### src/rtl/keypad_pkg.sv
// keypad_pkg: shared types, snapshot classification and key legend for the keypad scanner.
package keypad_pkg;
    typedef enum logic [1:0] {IDLE, DEBOUNCE, PRESSED, RELEASE} state_t;
    typedef enum logic [1:0] {CLS_NONE, CLS_SINGLE, CLS_MULTI} snap_cls_t;
    typedef struct packed {
        snap_cls_t  cls;
        logic [3:0] code;
    } snap_info_t;
    localparam logic [3:0] KEY_STAR = 4'd12;
    localparam logic [3:0] KEY_HASH = 4'd14;
    // Legend value per key index, nibble i = index i; * and # map to E and F.
    localparam logic [63:0] KEY_VALUES = 64'hDF0E_C987_B654_A321;
    function automatic logic [3:0] key_value(input logic [3:0] idx);
        return KEY_VALUES[idx*4 +: 4];
    endfunction
    // Snapshot bit col*4+row is reported as key index row*4+col.
    function automatic snap_info_t classify(input logic [15:0] snap);
        snap_info_t info;
        int n;
        n = 0;
        info.code = '0;
        for (int i = 0; i < 16; i++) begin
            if (snap[i]) begin
                n++;
                info.code = {i[1:0], i[3:2]};
            end
        end
        info.cls = n == 0 ? CLS_NONE : n == 1 ? CLS_SINGLE : CLS_MULTI;
        return info;
    endfunction
endpackage

### src/rtl/keypad_scanner_row_sync.sv
// row_sync: two-flop synchroniser for the asynchronous keypad rows, idling high.
module row_sync (
    input  logic       clk,
    input  logic       rst,
    input  logic [3:0] d,
    output logic [3:0] q
);
    logic [3:0] meta;
    always_ff @(posedge clk or posedge rst) begin
        if (rst) {q, meta} <= '1;
        else     {q, meta} <= {meta, d};
    end
endmodule

### src/rtl/keypad_scanner.sv
// keypad_scanner: round-robin 4x4 keypad column driver with debounced single-key press reporting.
module keypad_scanner
    import keypad_pkg::*;
#(
    parameter int SCAN_DIV       = 100000,
    parameter int DEBOUNCE_SCANS = 4
) (
    input  logic       clk,
    input  logic       rst,
    input  logic [3:0] row_in,
    output logic [3:0] col_out,
    output logic       key_valid,
    output logic [3:0] key_code,
    output logic       key_held
);
    localparam int SW = $clog2(SCAN_DIV);
    localparam int CW = $clog2(DEBOUNCE_SCANS + 1);
    logic [3:0]    rows;
    logic          run;
    logic [SW-1:0] slot;
    logic [1:0]    col_idx;
    logic [15:0]   snap, snap_n;
    logic          slot_end, scan_done, fire;
    snap_info_t    info;
    state_t        state, state_n;
    logic [3:0]    cand, cand_n;
    logic [CW-1:0] cnt, cnt_n;
    row_sync u_row_sync (.clk(clk), .rst(rst), .d(row_in), .q(rows));
    assign slot_end  = slot == SW'(SCAN_DIV - 1);
    assign scan_done = run && slot_end && col_idx == 2'd3;
    assign col_out   = run ? ~(4'b1 << col_idx) : 4'hF;
    always_comb begin
        snap_n = snap;
        snap_n[col_idx*4 +: 4] = ~rows;
    end
    assign info = classify(snap_n);
    // run holds the columns released until the first cycle after reset.
    always_ff @(posedge clk or posedge rst) begin
        if (rst) begin
            run     <= 1'b0;
            slot    <= '0;
            col_idx <= '0;
            snap    <= '0;
        end else if (!run) begin
            run <= 1'b1;
        end else if (slot_end) begin
            slot    <= '0;
            col_idx <= col_idx + 2'd1;
            snap    <= snap_n;
        end else begin
            slot <= slot + 1'b1;
        end
    end
    always_comb begin
        state_n = state;
        cand_n  = cand;
        cnt_n   = cnt;
        fire    = 1'b0;
        if (scan_done) begin
            case (state)
                IDLE: if (info.cls == CLS_SINGLE) begin
                    cand_n  = info.code;
                    cnt_n   = CW'(1);
                    fire    = DEBOUNCE_SCANS == 1;
                    state_n = DEBOUNCE_SCANS == 1 ? PRESSED : DEBOUNCE;
                end
                DEBOUNCE: if (info.cls != CLS_SINGLE) begin
                    state_n = IDLE;
                end else if (info.code != cand) begin
                    cand_n = info.code;
                    cnt_n  = CW'(1);
                end else if (int'(cnt) + 1 >= DEBOUNCE_SCANS) begin
                    state_n = PRESSED;
                    fire    = 1'b1;
                end else begin
                    cnt_n = cnt + 1'b1;
                end
                PRESSED: if (info.cls == CLS_NONE) begin
                    cnt_n   = CW'(1);
                    state_n = DEBOUNCE_SCANS == 1 ? IDLE : RELEASE;
                end
                RELEASE: if (info.cls != CLS_NONE) begin
                    state_n = PRESSED;
                end else if (int'(cnt) + 1 >= DEBOUNCE_SCANS) begin
                    state_n = IDLE;
                end else begin
                    cnt_n = cnt + 1'b1;
                end
                default: state_n = IDLE;
            endcase
        end
    end
    always_ff @(posedge clk or posedge rst) begin
        if (rst) begin
            state     <= IDLE;
            cand      <= '0;
            cnt       <= '0;
            key_valid <= 1'b0;
            key_code  <= '0;
            key_held  <= 1'b0;
        end else begin
            state     <= state_n;
            cand      <= cand_n;
            cnt       <= cnt_n;
            key_valid <= fire;
            if (fire) key_code <= cand_n;
            key_held  <= state_n == PRESSED || state_n == RELEASE;
        end
    end
endmodule

### config.mk
export PLATFORM = asap7
export DESIGN_NAME = keypad_scanner
export DESIGN_NICKNAME = d
export VERILOG_FILES = /design/src/rtl/keypad_pkg.sv /design/src/rtl/keypad_scanner_row_sync.sv /design/src/rtl/keypad_scanner.sv
export SDC_FILE = /design/constraint.sdc
export NUM_CORES = 1
export LEC_CHECK = 0
export ABC_AREA = 1
export BUFFER_PORTS_ARGS = -buffer_cell BUFx2_ASAP7_75t_R
export CAP_MARGIN = 20
export CORE_AREA = 2 2 13.3 13.5
export CORNER = TC
export DETAILED_ROUTE_END_ITERATION = 7
export DIE_AREA = 0 0 15.3 15.5
export PLACE_DENSITY_LB_ADDON = 0.12
export SLEW_MARGIN = 20
export SYNTH_ARGS = -nofsm -noshare
export SYNTH_HDL_FRONTEND = slang
export SYNTH_HIERARCHICAL = 1
export SYNTH_MINIMUM_KEEP_SIZE = 0
export SYNTH_SLANG_ARGS = --single-unit
export TNS_END_PERCENT = 1
### constraint.sdc
# times in ps, capacitances in fF
create_clock -name clk -period 2200 [get_ports clk]
set_clock_uncertainty 15 [all_clocks]
set_input_delay 220 -clock clk [delete_from_list [all_inputs] [get_ports clk]]
set_output_delay 220 -clock clk [all_outputs]
set_load 3 [all_outputs]
# Word-level counts from Yosys, hierarchy flattened
# Index checks and enable logic that the tools add are counted.
dict set report totals {
  ff_bits 59
  in_bits 6
  out_inout_bits 10
  word_cells 124
}
dict set report classes {
  n_addsub 20
  order_cmp 1
  eq_ne 15
  shift 3
  muxes 62
  bitwise 2
  reduce_logical 9
}
# op n
set op_table {}
lappend op_table {{$add A32 B2 Y32 const B} 15}
lappend op_table {{$mux W32} 15}
lappend op_table {{$mux W4} 19}
lappend op_table {{$neg A4 Y34} 1}
lappend op_table {{$shift A4 B34 Y16 const A} 1}
lappend op_table {{$shiftx A4 B34 Y16} 1}
lappend op_table {{$eq A32 B2 Y1 const B} 1}
lappend op_table {{$logic_not A32 Y1} 1}
lappend op_table {{$mux W3} 7}
lappend op_table {{$mux W2} 10}
lappend op_table {{$add A17 B1 Y17 const B} 1}
lappend op_table {{$eq A17 B17 Y1 const B} 1}
lappend op_table {{$mux W17} 1}
lappend op_table {{$bwmux W16} 1}
lappend op_table {{$pmux W3 S4} 1}
lappend op_table {{$eq A2 B2 Y1 const B} 5}
lappend op_table {{$ne A2 B2 Y1 const B} 4}
lappend op_table {{$not A4 Y4} 2}
lappend op_table {{$pmux W2 S4} 1}
lappend op_table {{$pmux W4 S2} 1}
lappend op_table {{$mux W1} 6}
lappend op_table {{$reduce_and A5 Y1} 1}
lappend op_table {{$add A3 B1 Y4 const B} 1}
lappend op_table {{$eq A2 B1 Y1 const B} 2}
lappend op_table {{other kinds (11)} 13}

# Longest topological paths before layout
# Gate-level depths: netlist of the first run.
dict set report depth {
  ltp_word 43
  mapped_depth 29
  mapped_depth_nobuf 29
}

# By module
# The synthesis of the first run kept the hierarchy.
# module n_inst cells_per_inst area_each_um2 seq_area_each_um2
set by_module_without_submodules {}
lappend by_module_without_submodules {keypad_scanner 1 489 62.330 18.954}
lappend by_module_without_submodules {row_sync 1 18 3.732 3.033}

# Worst setup path after synthesis of the first run
# No wires, ideal clock.
dict set report synth_timing {
  path_type {register to register}
  from {register col_idx[0]}
  to {register cnt[0]}
  setup_time_ps 21.4
  t_arrival_ps 793.7
  required_time_ps 2163.6
  path_slack_ps 1369.8
  path_stages_with_launch 30
  n_path_buf 1
  period_less_slack_ps 830.2
  path_cell_list {DFFASRHQNx1 > BUFx6f > NAND2x2 > NAND2x1 > NAND2x2 > NAND2x1 > NAND3x1 > AOI21x1 > OAI21x1 > FAx1 > XOR2x2 > AND2x2 > OAI21x1 > NOR2x1 > AO21x1 > XOR2x2 > FAx1 > NOR3x1 > OAI21x1 > INVx1 > OAI21x1 > AOI21x1 > NAND2x1 > NOR2x1 > NAND2x1 > NOR2x2 > NAND3x1 > AND2x2 > OAI21x1 > NAND2x2}
}
dict set report synth_via {
  elab_chain_len 40
  word_cells_on_any_way 69
  classes_between {add/sub (16); eq/ne (9); shift (2); mux (37); reduce/logical (5)}
}
# item line_no
set synth_rtl {}
lappend synth_rtl {{start, declared} keypad_scanner.sv:21} ;# logic [1:0] col_idx;
lappend synth_rtl {{start signal, assigned} keypad_scanner.sv:48} ;# col_idx <= col_idx + 2'd1;
lappend synth_rtl {{$neg A4 Y34} keypad_scanner.sv:34} ;# snap_n[col_idx*4 +: 4] = ~rows;
lappend synth_rtl {{$shiftx A4 B34 Y16 or $shift A4 B34 Y16 (tied branches)} keypad_scanner.sv:34}
lappend synth_rtl {{$bwmux W16} keypad_scanner.sv:34}
lappend synth_rtl {{$mux W1} keypad_pkg.sv:23} ;# if (snap[i]) begin
lappend synth_rtl {{$add A32 B2 Y32} keypad_pkg.sv:24} ;# n++;
lappend synth_rtl {{$mux W32} keypad_pkg.sv:23}
lappend synth_rtl {{$add A32 B2 Y32} keypad_pkg.sv:24}
lappend synth_rtl {{$mux W32} keypad_pkg.sv:23}
lappend synth_rtl {{[23 not listed]} n/a}
lappend synth_rtl {{$mux W32} keypad_pkg.sv:23}
lappend synth_rtl {{$add A32 B2 Y32} keypad_pkg.sv:24}
lappend synth_rtl {{$mux W32} keypad_pkg.sv:23}
lappend synth_rtl {{$eq A32 B2 Y1} keypad_pkg.sv:28} ;# info.cls = n == 0 ? CLS_NONE : n == 1 ? CLS_SINGLE : CLS_MULTI;
lappend synth_rtl {{$mux W2 (2 in a row)} keypad_pkg.sv:28}
lappend synth_rtl {{$ne A2 B1 Y1, or another cell as far along} keypad_scanner.sv:67} ;# DEBOUNCE: if (info.cls != CLS_SINGLE) begin
lappend synth_rtl {{$ne A2 B2 Y1 (no source line)} n/a}
lappend synth_rtl {{$reduce_and A5 Y1 (no source line)} n/a}
lappend synth_rtl {{end signal, assigned} keypad_scanner.sv:104} ;# cnt <= cnt_n;
lappend synth_rtl {{end, declared} keypad_scanner.sv:27} ;# logic [CW-1:0] cnt, cnt_n;
# Several ways; a longest one is shown, not always the timed one. The select of a mux whose other input is x is not followed.
# A chain may end at the register's enable or synchronous reset.

# Worst setup path in the final report of the first run
# Ends and elaborated chain as after synthesis.

==> run_results.csv, run 1 <==
group,metric,value,unit
critical_path,endpoint_kind,"register",
timing,slew_violations,0,
critical_path,cp.required,2229,ps
power_and_ir_drop,p_total,0.00006717,W
place,dp_hpwl,855.6,microns
global_routing,grt_pass1_vias,4120,
place,gp_congestion,0.5405,
yosys,netlist_area,66.06,sq um
timing,setup_tns,0,ps
timing,slew_headroom,0.2921,
timing,post-route-period-util,0.4237,
detailed_routing,drt_iter0_markers,85,
yosys,synth.area.top_cells,"DFFASRHQNx1 33%, OAI21x1 13%, AOI21x1 12%",
worst_hold_path,hold_path_class,"register to register",
yosys,yosys_warnings,33,
power_and_ir_drop,pwr-share-clk,0.371,
timing,min_period,932.2,ps
floorplan,row_count,42,
global_routing,grt_pass1_wl,1853,microns
global_routing,grt_util_all_layers,0.05811,
timing,hold_viol,0,
critical_path,path_max_fanout,10,
final_layout,final_common_cell,"OAI21x1",
detailed_routing,first_pass_iters,2,
floorplan,io_pins,16,
yosys,yosysUniqueCellTypes,30,
yosys,avgSynthCellArea,0.1303,sq um
power_and_ir_drop,p_sw_frac,0.3534,
floorplan,die_h,15.50,microns
timing,setup_violations,0,
clocking,ctsHoldBuffers,0,
detailed_routing,routed_wl,1062,microns
yosys,async_flop_share,1.000,
detailed_routing,vias,4268,
yosys,yosysSeqAreaShare,0.3328,
yosys,synth_seq_cells,58,
clocking,cts_buffers,9,
critical_path,worst_setup_path_start_kind,"register",
critical_path,crit_type,"register to register",
flow_run,cap_violations,0,
power_and_ir_drop,power.density,929.7,nW/um^2
clocking,cts_tree,"built",
timing,rsz0062_at_grt,"false",
clocking,cts.clk_slew.worst_paths,20,ps
timing,max_freq,1.073,GHz
timing,worst_slew_pin_slew,226.5,ps
critical_path,crit_top_cell,"OAI21x1",
place,io_buffers,15,
yosys,syn_inst,507,
power_and_ir_drop,p_switching,0.00002373,W
detailed_routing,viasPerCell,6.467,
clocking,cts.repair.resized,0,
detailed_routing,drc,0,
status,status,"finished, final reports clean",
clocking,cts-root-buf,"BUFx4",
power_and_ir_drop,comb_power_share,0.276,
final_layout,drive_gt1_frac,0.1997,
floorplan,initial_core_util,0.5187,
clocking,clk_path_buf_depth,2,
power_and_ir_drop,p_int,0.00004338,W
final_layout,nNetsFinal,579,
final_layout,fillers,713,
final_layout,area_growth,9.358,%
floorplan,die_area,237.2,sq um
detailed_routing,postRouteAntennaNets,0,
global_routing,grt_start_max_net_pins,51,
floorplan,die_w,15.30,microns
critical_path,crit_arrival,962,ps
clocking,postCtsSetupBuffers,0,
clocking,htree_levels,3,
power_and_ir_drop,vdd_drop_max,0.0007718,V
final_layout,final_cell_mix,"74 x OAI21x1, 66 x AOI21x1, 59 x TIEHIx1",
yosys,synth_ff_type,"DFFASRHQNx1",
clocking,cts.sink_count,58,
yosys,synth_top_area_cell,"DFFASRHQNx1",
floorplan,core,127.4,sq um
power_and_ir_drop,pwr-share-seq,0.353,
final_layout,diodes,0,
clocking,clk_latency,62,ps
global_routing,gr-total-overflow,0,
critical_path,critical-path-slowest-cell,"FAx1",
critical_path,slowest_delay,114,ps
detailed_routing,wl_per_cell,1.609,microns
power_and_ir_drop,p_leak,54.22,nW
yosys,synth.top_cell.area_share,0.3328,
cell usage after synthesis, types with 2 or more instances:
| cell | n |
|---|---|
| OAI21x1 | 74 |
| AOI21x1 | 66 |
| DFFASRHQNx1 | 58 |
| INVx1 | 56 |
| NOR2x1 | 47 |
| AO21x1 | 35 |
| NAND2x1 | 29 |
| OA21x2 | 20 |
| XOR2x2 | 19 |
| AND2x2 | 16 |
| AND3x1 | 16 |
| BUFx2 | 12 |
| INVx3 | 10 |
| OR3x1 | 8 |
| BUFx3 | 5 |
| NAND2x2 | 5 |
| NAND3x1 | 5 |
| NOR2x2 | 5 |
| INVx2 | 4 |
| BUFx6f | 3 |
| AND5x1 | 2 |
| FAx1 | 2 |
| NOR3x1 | 2 |
| TIEHIx1 | 2 |
metrics by stage:
stage          std cells  cell area [sq um]    util  setup slack (ps)  hold slack (ps)
2_1_floorplan        564              68.56       -              1370            36.39
3_3_place_gp         644              70.45  0.5531              1287            36.73
3_5_place_dp         644              70.45  0.5531              1271            37.01
4_1_cts              660              72.24  0.5672              1268            33.72
5_1_grt              660              72.24  0.5672              1230            35.89
6_report             660              72.24  0.5672              1268            33.37
layer usage:
| metal | vias up | routed length [microns] | global-route usage |
|---|---|---|---|
| M4 | 20 | 61 | 0.01898 |
| M3 | 122 | 558 | 0.1175 |
| M2 | 2392 | 425 | 0.1329 |
| M6 | 0 | 0 | 0 |
| M7 | - | 0 | 0 |
| M5 | 0 | 16 | 0.01301 |
| M1 | 1734 | - | - |
power groups by stage:
stage	clock (W)	combinational, W	sequential, W
global route	0.0000266	0.0000196	0.0000238
floorplan	0	0.0000171	0.0000242
finish	0.0000249	0.0000185	0.0000237
detailed placement	0	0.0000185	0.0000243
CTS	0.0000254	0.0000186	0.0000237
global placement	0	0.0000183	0.0000243
worst paths after layout:
path,from,endpoint,slack (ps),depth (start not counted)
worst max-delay path,col_idx[0]$_DFFE_PP0P_,cnt[0]$_DFFE_PP0P_,1268,28
worst min-delay path,u_row_sync/meta[2]$_DFF_PP1_,u_row_sync/q[2]$_DFF_PP1_,33,1
worst max register to register,col_idx[0]$_DFFE_PP0P_,cnt[0]$_DFFE_PP0P_,1268,28
worst min register to register,u_row_sync/meta[2]$_DFF_PP1_,u_row_sync/q[2]$_DFF_PP1_,33,1
max in group asynchronous,rst,cand[2]$_DFF_PP0_,1921,2
min in group asynchronous,rst,u_row_sync/q[3]$_DFF_PP1_,151,2
area by class of cell:
class,count,area (sq um),share of cell area
Multi-Input combinational cell,356,38.72,0.5360
Sequential cell,58,21.99,0.3043
Inverter,71,3.528,0.04884
Tie cell,59,2.581,0.03572
Tap cell,84,2.449,0.03391
Clock buffer,13,1.545,0.02139
Timing Repair Buffer,16,1.181,0.01635
Clock inverter,3,0.2479,0.003431
registers in the layout (all words and copies together), names as in the netlist:
register	flops
state	1
key_held	1
u_row_sync/q	4
cnt	3
cand	4
slot	17
key_code	4
snap	16
u_row_sync/meta	4
col_idx	2
run	1
key_valid	1
worst max-delay path, delay by kind of cell, from the launching register on:
kind | cells | cell delay (ps)
AO/OA/AOI/OAI | 8 | 160
XOR/XNOR | 2 | 88
adder cells (fa/ha/maj) | 2 | 161
buffers and inverters | 1 | 15
flip-flops | 1 | 110
AND/OR/NAND/NOR | 15 | 360
logic make-up (layout without fill, tap and decap cells):
logic type | count (synthesis) | in the layout | share of synthesized area
compound gates | 197 | 197 | 0.3293
buf+inv | 91 | 103 | 0.07967
other cells | 2 | 59 | 0.001324
fa+ha+maj | 2 | 2 | 0.006180
flops | 58 | 58 | 0.3328
simple gates | 137 | 137 | 0.2022
xor+xnor | 20 | 20 | 0.04855
Note: power is estimated with default switching activity, not from simulation.
==> inputs of run 2 (changes only) <==
clock period = 940 ps   (was 2200 ps; I/O delays follow)
==> run_results.csv, run 2 (synthesized netlist as in run 1, its figures left out) <==
group,metric,value,unit
worst_hold_path,hold_path_class,"input port to register",
critical_path,endpoint_kind,"register",
timing,max_freq,1.144,GHz
floorplan,die_area,237.2,sq um
detailed_routing,drt_iter0_markers,96,
final_layout,largest_register,"slot",
power_and_ir_drop,vdd_drop_max,0.001926,V
clocking,ctsHoldBuffers,0,
clocking,clk_latency,62,ps
clocking,htree_levels,3,
critical_path,crit_arrival,902,ps
worst_hold_path,holdPathStages,1,
detailed_routing,routed_wl,1047,microns
power_and_ir_drop,p_leak,54.53,nW
clocking,cts.repair.resized,0,
final_layout,largest_reg_flops,17,
floorplan,io_pins,16,
clocking,cts-root-buf,"BUFx4",
final_layout,final_common_cell,"OAI21x1",
critical_path,worstReg2RegStart,"col_idx[1]$_DFFE_PP0P_",
floorplan,row_count,42,
clocking,postCtsSetupBuffers,0,
clocking,cts.sink_count,58,
place,gp_congestion,0.5336,
global_routing,grt_util_all_layers,0.05751,
worst_hold_path,hold_path_startpoint,"row_in[0]",
global_routing,grt_start_max_net_pins,51,
critical_path,path_max_fanout,9,
status,status,"finished, final reports clean",
detailed_routing,first_pass_iters,4,
floorplan,core,127.4,sq um
timing,slew_violations,0,
place,dp_hpwl,861.6,microns
final_layout,diodes,0,
clocking,cts_buffers,9,
timing,hold_viol,0,
final_layout,final_cell_mix,"74 x OAI21x1, 66 x AOI21x1, 59 x TIEHIx1",
critical_path,crit_type,"register to register",
final_layout,fin_util,0.5686,
detailed_routing,drc,0,
worst_hold_path,hold_end,"u_row_sync/meta[0]$_DFF_PP1_",
timing,post-route-period-util,0.9298,
critical_path,slowest_delay,104,ps
clocking,cts_tree,"built",
timing,slew_headroom,0.2991,
detailed_routing,viasPerCell,6.497,
critical_path,r2r-end,"cnt[0]$_DFFE_PP0P_",
final_layout,reg_top3,"slot: 17 flops, snap: 16 flops",
floorplan,initial_core_util,0.5187,
power_and_ir_drop,power.density,2166,nW/um^2
timing,worst_slew_pin_slew,224.3,ps
critical_path,worst_setup_path_start_kind,"register",
critical_path,crit_top_cell,"OAI21x1",
critical_path,r2r_slack,66,ps
global_routing,grt_pass1_vias,4133,
floorplan,die_h,15.50,microns
clocking,cts.clk_slew.worst_paths,20,ps
detailed_routing,wl_per_cell,1.582,microns
flow_run,cap_violations,0,
detailed_routing,vias,4301,
global_routing,gr-total-overflow,0,
global_routing,grt_pass1_wl,1853,microns
critical_path,cp.required,968,ps
floorplan,die_w,15.30,microns
timing,min_period,874.0,ps
final_layout,drive_gt1_frac,0.2024,
clocking,clk_path_buf_depth,2,
timing,rsz0062_at_grt,"false",
critical_path,critical-path-slowest-cell,"DFFASRHQNx1",
place,io_buffers,15,
detailed_routing,postRouteAntennaNets,0,
final_layout,area_growth,9.623,%
critical_path,ff2ff_path_depth,28,
timing,setup_violations,0,
final_layout,nNetsFinal,581,
final_layout,fillers,715,
timing,setup_tns,0,ps
run 2: changes by cell type in the layout (fill, tap and decap cells not counted), sizes merged:
cell  previous run  this run
BUF             29        31
run 2: cell type report:
| class | instances | area [sq um] | area share |
|---|---|---|---|
| timing repair buffer | 18 | 1.356 | 0.01872 |
| tie | 59 | 2.581 | 0.03564 |
| clock inverter | 3 | 0.2479 | 0.003423 |
| clock buffer | 13 | 1.545 | 0.02134 |
| inverter | 71 | 3.528 | 0.04872 |
| tap | 84 | 2.449 | 0.03382 |
| multi-input combinational | 356 | 38.72 | 0.5347 |
| sequential | 58 | 21.99 | 0.3036 |
run 2: worst max-delay path: cells and delay by family (launching register included):
kind | cells | cell delay, ps
simple gates | 15 | 355
compound gates | 8 | 159
xor+xnor | 2 | 80
buf+inv | 1 | 15
flops | 1 | 104
fa+ha+maj | 2 | 122
run 2: metal layers:
layer / routed length, microns / global-route usage
M7: 0 / 0
M6: 0 / 0
M5: 11 / 0.007434
M4: 62 / 0.01948
M3: 562 / 0.1194
M2: 410 / 0.1320
run 2: per-stage QoR:
step	cells	power (W)	area, sq um	setup WS, ps	hold WS [ps]
after floorplan	564	0.00009651	68.56	109.8	36.39
after global placement	646	0.00009996	70.63	86.82	36.61
after detailed placement	646	0.0001007	70.63	66.66	37.50
after CTS	662	0.0001579	72.42	65.11	16.10
after global routing	662	0.0001630	72.42	27.66	12.67
final	662	0.0001569	72.42	65.99	17.94
run 2: how the worst max path moves through the flow:
stage                            from  slack, ps            endpoint  depth (start not counted)
6_report       col_idx[1]$_DFFE_PP0P_         66  cnt[0]$_DFFE_PP0P_                         28
5_1_grt        col_idx[1]$_DFFE_PP0P_         28  cnt[0]$_DFFE_PP0P_                         26
4_1_cts        col_idx[1]$_DFFE_PP0P_         65  cnt[0]$_DFFE_PP0P_                         28
3_5_place_dp   col_idx[1]$_DFFE_PP0P_         67  cnt[0]$_DFFE_PP0P_                         28
3_3_place_gp   col_idx[1]$_DFFE_PP0P_         87  cnt[0]$_DFFE_PP0P_                         28
2_1_floorplan  col_idx[0]$_DFFE_PP0P_        110  cnt[0]$_DFFE_PP0P_                         29
run 2: power breakdown:
group / internal (W) / leakage (nW) / total [W] / switching (W)
clock: 0.0000311 / 2.21 / 0.0000577 / 0.0000265
sequential: 0.0000529 / 8.70 / 0.0000555 / 0.00000266
combinational: 0.0000178 / 43.6 / 0.0000437 / 0.0000258
